===== config.mk =====
export PLATFORM = ihp-sg13g2
export DESIGN_NAME = hand_card_select
export DESIGN_NICKNAME = d
export VERILOG_FILES = /design/src/rtl/hand_card_select.sv
export SDC_FILE = /design/constraint.sdc
export NUM_CORES = 1
export LEC_CHECK = 0
export BUFFER_PORTS_ARGS = -buffer_cell sg13g2_buf_2
export CELL_PAD_IN_SITES_DETAIL_PLACEMENT = 1
export CELL_PAD_IN_SITES_GLOBAL_PLACEMENT = 1
export CORE_AREA = 25 25 109 112
export CTS_CLUSTER_SIZE = 7
export DETAILED_ROUTE_END_ITERATION = 10
export DIE_AREA = 0 0 134 137
export PLACE_DENSITY = 0.83
export RECOVER_POWER = 25
export SYNTH_ARGS = -nofsm -noshare
export SYNTH_HDL_FRONTEND = slang
export SYNTH_SLANG_ARGS = --single-unit
export TNS_END_PERCENT = 20

===== constraint.sdc =====
create_clock -name clk -period 1.5 [get_ports clk]
set_clock_uncertainty 0.15 [all_clocks]
set_input_delay 0 -clock clk [delete_from_list [all_inputs] [get_ports clk]]
set_output_delay 0 -clock clk [all_outputs]
set_load 0.005 [all_outputs]

===== src/rtl/hand_card_select.sv =====
// Card-selection front end for the black-and-white card game: decodes the one-hot
// card switches and holds each player's committed card and per-game used-card mask.

module hcs_player #(
    parameter int NUM_CARDS = 9,
    parameter int CARD_W    = 4
) (
    input  logic                 clk,
    input  logic                 reset,
    input  logic                 new_game_i,
    input  logic                 round_clear_i,
    input  logic                 commit_i,
    input  logic                 sel_valid_i,
    input  logic [NUM_CARDS-1:0] sel_oh_i,
    input  logic [CARD_W-1:0]    sel_idx_i,
    output logic [CARD_W-1:0]    card_o,
    output logic                 ready_o,
    output logic [NUM_CARDS-1:0] used_o,
    output logic                 take_o
);
    logic [CARD_W-1:0]    card_q, card_d;
    logic                 ready_q, ready_d;
    logic [NUM_CARDS-1:0] used_q, used_d;

    // One card per round, each card once per game.
    assign take_o = commit_i & sel_valid_i & ~ready_q & ~(|(used_q & sel_oh_i));

    always_comb begin
        card_d  = card_q;
        ready_d = ready_q;
        used_d  = used_q;
        if (new_game_i) begin
            card_d  = '0;
            ready_d = 1'b0;
            used_d  = '0;
        end else if (round_clear_i) begin
            ready_d = 1'b0;
        end else if (take_o) begin
            card_d  = sel_idx_i;
            ready_d = 1'b1;
            used_d  = used_q | sel_oh_i;
        end
    end

    always_ff @(posedge clk or posedge reset) begin
        if (reset) begin
            card_q  <= '0;
            ready_q <= 1'b0;
            used_q  <= '0;
        end else begin
            card_q  <= card_d;
            ready_q <= ready_d;
            used_q  <= used_d;
        end
    end

    assign card_o  = card_q;
    assign ready_o = ready_q;
    assign used_o  = used_q;
endmodule

module hand_card_select #(
    parameter int NUM_CARDS = 9,
    parameter int SW_W      = 16,
    parameter int CARD_W    = 4
) (
    input  logic                 clk,
    input  logic                 reset,
    input  logic                 new_game,
    input  logic                 round_clear,
    input  logic                 player_sel,
    input  logic                 commit,
    input  logic [SW_W-1:0]      sw,
    output logic [CARD_W-1:0]    p1_card,
    output logic [CARD_W-1:0]    p2_card,
    output logic                 p1_ready,
    output logic                 p2_ready,
    output logic                 both_ready,
    output logic [NUM_CARDS-1:0] p1_used,
    output logic [NUM_CARDS-1:0] p2_used,
    output logic                 accept,
    output logic                 reject
);
    localparam int NUM_PLAYERS = 2;

    logic [NUM_CARDS-1:0]                  sel_oh;
    logic [CARD_W-1:0]                     sel_idx;
    logic                                  sel_valid;
    logic                                  commit_live;
    logic [NUM_PLAYERS-1:0]                pl_commit;
    logic [NUM_PLAYERS-1:0]                pl_take;
    logic [NUM_PLAYERS-1:0]                pl_ready;
    logic [NUM_PLAYERS-1:0][CARD_W-1:0]    pl_card;
    logic [NUM_PLAYERS-1:0][NUM_CARDS-1:0] pl_used;
    logic                                  accept_q, accept_d;
    logic                                  reject_q, reject_d;
    logic                                  unused_sw;

    // Card k sits on sw[SW_W-1-k]; the low switches carry no card.
    assign unused_sw = ^sw[SW_W-NUM_CARDS-1:0];

    always_comb begin
        sel_idx = '0;
        for (int k = 0; k < NUM_CARDS; k++) begin
            sel_oh[k] = sw[SW_W-1-k];
            if (sw[SW_W-1-k]) sel_idx = CARD_W'(k);
        end
    end

    assign sel_valid   = (sel_oh != '0) && ((sel_oh & (sel_oh - 1'b1)) == '0);
    assign commit_live = commit & ~new_game & ~round_clear;

    for (genvar p = 0; p < NUM_PLAYERS; p++) begin : g_player
        assign pl_commit[p] = commit_live & (player_sel == 1'(p));
        hcs_player #(
            .NUM_CARDS (NUM_CARDS),
            .CARD_W    (CARD_W)
        ) u_player (
            .clk           (clk),
            .reset         (reset),
            .new_game_i    (new_game),
            .round_clear_i (round_clear),
            .commit_i      (pl_commit[p]),
            .sel_valid_i   (sel_valid),
            .sel_oh_i      (sel_oh),
            .sel_idx_i     (sel_idx),
            .card_o        (pl_card[p]),
            .ready_o       (pl_ready[p]),
            .used_o        (pl_used[p]),
            .take_o        (pl_take[p])
        );
    end

    // Clears swallow a coincident commit, so neither pulse fires then.
    assign accept_d = commit_live & (|pl_take);
    assign reject_d = commit_live & ~(|pl_take);

    always_ff @(posedge clk or posedge reset) begin
        if (reset) begin
            accept_q <= 1'b0;
            reject_q <= 1'b0;
        end else begin
            accept_q <= accept_d;
            reject_q <= reject_d;
        end
    end

    assign p1_card    = pl_card[0];
    assign p2_card    = pl_card[1];
    assign p1_ready   = pl_ready[0];
    assign p2_ready   = pl_ready[1];
    assign both_ready = &pl_ready;
    assign p1_used    = pl_used[0];
    assign p2_used    = pl_used[1];
    assign accept     = accept_q;
    assign reject     = reject_q;
endmodule


# Word-level counts from Yosys, hierarchy flattened
# Index checks and enable logic that the tools add are counted.
# W data, S select, Z words.
[classes] add_sub_neg=1 n_eq_ne=1 muxes=26 bitwise_logic=25 reduce_logical=13
[op_table] operator="$mux W9" count=6
[op_table] operator="$mux W4" count=12
[op_table] operator="$and A9 B9 Y9" count=3
[op_table] operator="$or A9 B9 Y9" count=2
[op_table] operator="$reduce_or A9 Y1" count=2
[op_table] operator="$and A1 B1 Y1" count=12
[op_table] operator="$logic_not A9 Y1" count=1
[op_table] operator="$reduce_bool A9 Y1" count=1
[op_table] operator="$sub A9 B1 Y9 const B" count=1
[op_table] operator="$not A1 Y1" count=8
[op_table] operator="$mux W1" count=7
[op_table] operator="$reduce_and A2 Y1" count=3
[op_table] operator="$reduce_bool A3 Y1" count=2
[op_table] operator="$reduce_bool A2 Y1" count=2
[op_table] operator="$mux W2" count=1
[op_table] operator="$ne A2 B2 Y1 const B" count=1
[op_table] operator="$reduce_or A2 Y1" count=1
[op_table] operator="$logic_and A1 B1 Y1" count=1
[word_totals] reg_bits=30 in_bits=22 out_inout_bits=31 elab_cells=74

# Logic depth before layout (Yosys ltp)
# Gate-level depths: netlist (run 1).
[depth] ltp_word=11 ltp_mapped=7 depth_no_buf=5

# Modules after synthesis
# From an unflattened synthesis (run 1), not the netlist that was laid out.
[hier_totals] cells_unflattened=183 hier_area_um2=2950.0
[modules_own_cells] module="hcs_player" instances=2 cells_each=71 area_each_um2=1255.5 seq_area_each_um2=685.8
[modules_own_cells] module="hand_card_select" instances=1 cells_each=41 area_each_um2=439.1 seq_area_each_um2=98.0

# Least setup slack after synthesis (run 1)
# Ideal clock, no wire load.
[synth_path] path_type="reg2reg" from="register g_player[0].u_player.used_q[1]" to="register g_player[0].u_player.used_q[0]" setup_ns=0.128 t_arrival_ns=0.880 required_ns=1.222 setup_slack_ns=0.343 stages_incl_launch_ff=8 path_buffers=2 synth_period_minus_slack_ns=1.157 cell_sequence="dfrbpq_1 -> a22oi_1 -> nand4_1 -> nor4_1 -> nand3_1 -> buf_4 -> buf_16 -> o21ai_1"
[synth_between] elab_chain_cells=6
[synth_lines] item="from (decl)" line_no="23" rtl="logic [NUM_CARDS-1:0] used_q, used_d;"
[synth_lines] item="from (signal assigned)" line_no="53" rtl="used_q <= used_d;"
[synth_lines] item="$and A9 B9 Y9" line_no="26" rtl="assign take_o = commit_i & sel_valid_i & ~ready_q & ~(|(used_q & sel_oh_i));"
[synth_lines] item="$reduce_or A9 Y1" line_no="26"
[synth_lines] item="$not A1 Y1" line_no="26"
[synth_lines] item="$and A1 B1 Y1" line_no="26"
[synth_lines] item="$reduce_bool A2 Y1 (no source line)"
[synth_lines] item="$reduce_and A2 Y1 (no source line)"
# Every way passes these cells.
# A chain may end at the register's enable or synchronous reset.

# Worst setup path after layout (run 1)
[layout_path] from="input port sw[15]" to="register g_player[1].u_player.used_q[6]"
[layout_between] elab_chain_cells=9 word_cells_on_any_way=13 cone_classes="1 x add/sub; 6 x bitwise; 6 x reduce/logical"
[layout_lines] item="from (decl)" line_no="73" rtl="input logic [SW_W-1:0] sw,"
[layout_lines] item="$sub A9 B1 Y9" line_no="110" rtl="assign sel_valid = (sel_oh != '0) && ((sel_oh & (sel_oh - 1'b1)) == '0);"
[layout_lines] item="$and A9 B9 Y9" line_no="110"
[layout_lines] item="$logic_not A9 Y1" line_no="110"
[layout_lines] item="$logic_and A1 B1 Y1" line_no="110"
[layout_lines] item="$and A1 B1 Y1 (2 in series)" line_no="26"
[layout_lines] item="$and A1 B1 Y1 *" line_no="26"
[layout_lines] item="$reduce_bool A2 Y1 (no source line) *"
[layout_lines] item="$reduce_and A2 Y1 (no source line) *"
[layout_lines] item="to (signal assigned)" line_no="53"
[layout_lines] item="to (decl)" line_no="23"
# Every way passes the cells marked *; elsewhere a longest branch is shown, timed or not.

==> impl_metrics.csv, run 1 <==
group,metric,value,unit
yosys,yosys_most_used_dff,"dfrbpq_1",
critical_path,crit_start,"sw[15]",
cts,cts.path.max_buffers,2,
global_routing,use_metal4,0,
sta,relSlewSlack,0.9162,
cts,cts_buffers,9,
cells_and_area,n_fill_cell,467,
cts,clkLatencyLatePin,0.22,ns
cells_and_area,n_antenna_cell,0,
critical_path,path_class,"in2reg",
drt,drtIter0Drc,72,
yosys,yosysMostFrequentCell,"dfrbpq_1",
global_routing,gr-total-overflow,0,
drt,vias_per_cell,5.746,
die,die_h,137,microns
power_and_ir_drop,vdd_ir_drop_max,2475,uV
yosys,yosysTopAreaCell,"dfrbpq_1",
yosys,synthCells,156,
drt,wl_metal3,2.579,mm
global_routing,grt_usage,0.05231,
die,tap_cells,0,
yosys,synthTopCellsByArea,"dfrbpq_1, nand2b_1, o21ai_1",
cts,cts_root_buf,"buf_4",
die,die_area,18360,sq um
cts,clk_pin_slew_worst_paths,0.04,ns
yosys,yosysUniqueCellTypes,22,
sta,clock.fmax,686.4,MHz
critical_path,cp-start-kind,"input pin",
critical_path,arrival,1.39,ns
placement,post-place-ws,0.06977,ns
yosys,netlist.area_leader.share,0.5250,
global_routing,grt_pass1_wl,10.22,mm
die,io_pins,53,
outcome,status,"finished clean",
drt,wire_per_inst,28.91,microns
cts,cts_max_level,3,
drt,num_vias,1356,
yosys,ys_seq_area_frac,0.5250,
yosys,synth_area_per_cell,17.95,sq um
critical_path,crit_path_end_kind,"flop",
yosys,yosys_warnings,1,
yosys,ys_top_cells_by_count,"dfrbpq_1, nand2b_1, o21ai_1",
critical_path,crit_fanout,8,
drt,ant_nets,0,
global_routing,use_metal2,0.1430,
critical_path,worstPathRequired,1.44,ns
drt,wl_metal4,102,microns
drt,remaining_drc_errors,0,
cells_and_area,nets,258,
drt,wl_metal2,4.140,mm
sta,fin_crit,1.457,ns
cells_and_area,fin_area,3565,sq um
min_path,hp-start,"sw[7]",
cts,clock_sinks,30,
sta,hold_viol,0,
die,std_cell_rows,22,
global_routing,grt_use_metal3,0.07325,
yosys,ys_seq_elements,30,
global_routing,top_usage_layer,"Metal2",
sta,finalMaxSlewViolations,0,
sta,tightestPinTransition,0.2102,ns
yosys,syn-num-nets,178,
placement,hpwl,5.229,mm
cts,cts_tree,"done",
sta,post-route-period-util,0.9712,
global_routing,antenna_found_initial,0,
min_path,hp-class,"in2reg",
critical_path,worstReg2RegStart,"g_player[1].u_player.used_o[8]$_DFFE_PP0P_",
drt,wl,6.822,mm
die,die_w,134,microns
sta,drv_fanout,0,
global_routing,grt_start_max_net_pins,9,
placement,placed_area,3172,sq um
global_routing,grt_pass1_vias,1443,
cells_and_area,area_growth,27.35,%
die,core,6946,sq um
sta,setup_viol,0,
power_and_ir_drop,power_density,450.0,nW/um^2
power_and_ir_drop,leakage,211.4,nW
flow_run,drv_cap,0,
drt,dr.pass1.iters,4,
placement,port_buffers,45,
placement,place.gp.congestion,0.4990,
cells_and_area,drive_gt1_frac,0.2161,
sta,fin_ws,0.04315,ns
sta,hold_ws,0.01898,ns
die,start_util,0.4031,
yosys,synthesis.area,2800,sq um
-- metal layers --
layer,share of wire,vias up
Metal5,0,-
Metal2,0.61,615
Metal1,-,721
Metal4,0.015,0
Metal3,0.38,20
-- path summary, 6_finish.rpt --
path                            slack, ns  cells past startpoint                                          to
worst max-delay path                 0.04                      9  g_player[1].u_player.used_o[6]$_DFFE_PP0P_
max in group asynchronous            0.48                      5  g_player[0].u_player.used_o[4]$_DFFE_PP0P_
worst min-delay path                 0.02                      4                            accept$_DFF_PP0_
min in group asynchronous            0.36                      3  g_player[1].u_player.used_o[7]$_DFFE_PP0P_
worst min register to register       0.16                      2  g_player[1].u_player.used_o[4]$_DFFE_PP0P_
worst max register to register       0.08                      7  g_player[1].u_player.used_o[6]$_DFFE_PP0P_
-- per-stage QoR --
stage	instances	power (mW)	TNS, ns	util
floorplan	156	1.140	0	-
global placement	208	1.180	0	0.4566
detailed placement	208	1.182	0	0.4566
CTS	233	1.610	0	0.5099
global route	236	1.659	-0.1872	0.5133
finish	236	1.604	0	0.5133
-- cell type report --
cell class / instances / area, sq um / share of cell area
timing repair buffer: 77 / 762.0 / 0.2137
sequential: 30 / 1470 / 0.4122
inverter: 8 / 43.55 / 0.01221
clock inverter: 2 / 10.89 / 0.003053
clock buffer: 9 / 130.6 / 0.03664
multi-input combinational: 110 / 1149 / 0.3221
-- state kept, by name (all words and copies together), names as in the netlist --
register                   flops
g_player.u_player.used_o      18
g_player.u_player.card_o       8
g_player.u_player.ready_o      2
accept                         1
reject                         1
-- power breakdown --
part / switching (mW) / internal, mW / total [mW]
clock network: 0.187 / 0.223 / 0.410
registers: 0.000242 / 1.08 / 1.08
logic: 0.0561 / 0.0559 / 0.112
-- cell usage in the layout (no fill, tap or decap) --
| cell type | synthesis | routed |
|---|---|---|
| or2_1 | 3 | 3 |
| and2_1 | 4 | 4 |
| nand2_1 | 2 | 2 |
| nand3_1 | 3 | 3 |
| a21oi_2 | 2 | 2 |
| a221oi_1 | 1 | 1 |
| nand4_1 | 2 | 2 |
| nor2_1 | 6 | 6 |
| dfrbpq_1 | 30 | 30 |
| nor4_2 | 3 | 4 |
| inv_1 | 8 | 10 |
| xor2_1 | 1 | 1 |
| nand2b_1 | 29 | 29 |
| buf_2 | 0 | 34 |
| o21ai_1 | 22 | 22 |
| dlygate4sd3_1 | 0 | 14 |
| a21oi_1 | 5 | 5 |
| mux2_1 | 8 | 8 |
| buf_1 | 4 | 27 |
| nor2b_1 | 9 | 9 |
| buf_4 | 2 | 11 |
| a22oi_1 | 9 | 9 |
-- kinds of logic (layout without fill, tap and decap cells) --
kind of cell / after synthesis / in the layout / share of synthesized area
xor+xnor: 1 / 1 / 0.005185
mux: 8 / 8 / 0.05185
buf+inv: 16 / 96 / 0.06871
simple gates: 62 / 62 / 0.2113
compound gates: 39 / 39 / 0.1379
flops: 30 / 30 / 0.5250
-- worst max-delay path, stage by stage --
cell and delay [ns]:
dlygate4sd3_1 0.37, buf_4 0.10, a22oi_1 0.09, nand4_1 0.18, nor4_2 0.20, nand3_1 0.14, buf_2 0.12, buf_4 0.10
o21ai_1 0.10
-- what timing repair did --
item	CTS	global route
resized for setup	0	8
hold buffers	14	0
endpoints found under the setup margin	0	25
setup buffers	0	3
endpoints found under the hold margin	31	0
No activity file was read; power rests on OpenSTA's default activity.
==> run 2, diff against run 1 <==
--- a/config.mk
+++ b/config.mk
@@ -12,6 +12,7 @@
 export CTS_CLUSTER_SIZE = 7
 export DETAILED_ROUTE_END_ITERATION = 10
 export DIE_AREA = 0 0 134 137
+export MAX_ROUTING_LAYER = Metal4
 export PLACE_DENSITY = 0.83
 export RECOVER_POWER = 25
 export SYNTH_ARGS = -nofsm -noshare
==> impl_metrics.csv, run 2 (synthesis gave the netlist of run 1 again) <==
group,metric,value,unit
outcome,status,"finished clean",
drt,vias_per_cell,5.809,
cells_and_area,largest_reg_flops,18,
cts,cts.path.max_buffers,2,
critical_path,worstPathRequired,1.44,ns
flow_run,drv_cap,0,
power_and_ir_drop,power_density,451.1,nW/um^2
cells_and_area,final_cell_mix,"buf_2, dfrbpq_1, nand2b_1, buf_1, o21ai_1",
cells_and_area,nets,257,
cells_and_area,final_common_cell,"buf_2",
cts,cts_max_level,3,
placement,placed_cells,208,
global_routing,antenna_found_initial,0,
critical_path,path_class,"reg2reg",
power_and_ir_drop,vdd_ir_drop_max,2439,uV
cts,cts_tree,"done",
min_path,whs_path_depth,4,
drt,num_vias,1365,
drt,wl_metal2,4.141,mm
sta,setup_viol,0,
cells_and_area,n_antenna_cell,0,
sta,relSlewSlack,0.9141,
sta,rsz0062_at_grt,"true",
sta,post-route-period-util,0.9392,
die,die_area,18360,sq um
critical_path,cp-start-kind,"flop",
global_routing,gr-total-overflow,0,
critical_path,r2r_cells,7,
sta,hold_ws,0.01385,ns
drt,drtIter0Drc,88,
sta,tightestPinTransition,0.2155,ns
critical_path,arrival,1.35,ns
drt,wl_metal3,2.556,mm
sta,fin_crit,1.409,ns
die,core,6946,sq um
sta,clock.fmax,709.8,MHz
critical_path,timing.rr.end,"g_player[1].u_player.used_o[6]$_DFFE_PP0P_",
global_routing,grt_pass1_vias,1464,
cells_and_area,final_cells,235,
critical_path,r2r_slack,0.09,ns
sta,hold_viol,0,
min_path,hp-start,"sw[7]",
die,tap_cells,0,
critical_path,crit_fanout,8,
min_path,holdPathEnd,"accept$_DFF_PP0_",
cts,clock_sinks,30,
drt,ant_nets,0,
placement,hpwl,5.229,mm
die,die_w,134,microns
drt,wl_metal4,117,microns
critical_path,worstReg2RegStart,"g_player[1].u_player.used_o[2]$_DFFE_PP0P_",
die,std_cell_rows,22,
cells_and_area,area_growth,26.77,%
sta,drv_fanout,0,
drt,wire_per_inst,29.00,microns
global_routing,grt_pass1_wl,10.24,mm
cts,clk_pin_slew_worst_paths,0.04,ns
placement,port_buffers,45,
die,start_util,0.4031,
cells_and_area,drive_gt1_frac,0.2128,
cts,cts_buffers,9,
global_routing,grt_start_max_net_pins,9,
cells_and_area,fin_util,0.5110,
cts,clkLatencyLatePin,0.22,ns
placement,place.gp.congestion,0.6182,
global_routing,grt_usage,0.07187,
min_path,hp-class,"in2reg",
power_and_ir_drop,finalPower,1.601,mW
critical_path,crit_path_end_kind,"flop",
drt,remaining_drc_errors,0,
die,io_pins,53,
drt,dr.pass1.iters,4,
drt,wl,6.816,mm
power_and_ir_drop,leakage,212.1,nW
sta,finalMaxSlewViolations,0,
die,die_h,137,microns
cts,cts_root_buf,"buf_4",
-- run 2: changes by cell type in the layout (fill, tap and decap cells not counted) --
cell	change
dlygate4sd3_1	-1
dlygate4sd2_1	+1
buf_4	-1
-- run 2: final cells by class --
class,instances,area (sq um)
clock buffer,9,130.6
clock inverter,2,10.89
fill,468,3397
sequential,30,1470
timing repair buffer,76,745.7
multi-input combinational,110,1149
inverter,8,43.55
-- run 2: repair_timing --
item	4_1_cts	5_1_grt
setup buffers	0	3
resized for setup	0	8
hold endpoints to repair	31	0
hold buffers	14	0
endpoints found under the setup margin	0	25
-- run 2: worst max-delay path by stage --
stage,end,start,cells after the start,slack (ns)
floorplan,g_player[0].u_player.used_o[0]$_DFFE_PP0P_,g_player[0].u_player.used_o[1]$_DFFE_PP0P_,7,0.34
global placement,g_player[0].u_player.card_o[1]$_DFFE_PP0P_,g_player[0].u_player.used_o[7]$_DFFE_PP0P_,6,0.12
detailed placement,g_player[0].u_player.card_o[3]$_DFFE_PP0P_,g_player[0].u_player.used_o[7]$_DFFE_PP0P_,6,0.07
CTS,g_player[1].u_player.used_o[6]$_DFFE_PP0P_,sw[15],8,0.01
global route,g_player[1].u_player.used_o[3]$_DFFE_PP0P_,g_player[1].u_player.used_o[2]$_DFFE_PP0P_,7,-0.04
finish,g_player[1].u_player.used_o[6]$_DFFE_PP0P_,g_player[1].u_player.used_o[2]$_DFFE_PP0P_,7,0.09
-- run 2: per-layer routing --
layer | part of all wire | vias up | track usage
Metal1 | - | 717 | -
Metal2 | 0.61 | 632 | 0.1398
Metal3 | 0.38 | 16 | 0.07306
Metal4 | 0.017 | 0 | 0.002440
Metal5 | 0 | - | -
-- run 2: metrics by stage --
step | instance area (sq um) | TNS [ns] | worst slack, ns
floorplan | 2800 | 0 | 0.3427
global placement | 3172 | 0 | 0.1219
detailed placement | 3172 | 0 | 0.06977
CTS | 3542 | 0 | 0.01139
global route | 3549 | -0.2204 | -0.04110
finish | 3549 | 0 | 0.09116
-- run 2: report_power, final --
group	total [mW]	switching [mW]	internal (mW)
sequential	1.08	0.000242	1.08
combinational	0.110	0.0555	0.0543
clock	0.409	0.186	0.223
-- run 2: critical path, cell delays in order, from the launching register on --
cell      delay (ns)
dfrbpq_1        0.20
a22oi_1         0.10
nand4_1         0.18
nor4_2          0.19
nand3_1         0.13
buf_2           0.12
buf_4           0.10
o21ai_1         0.10
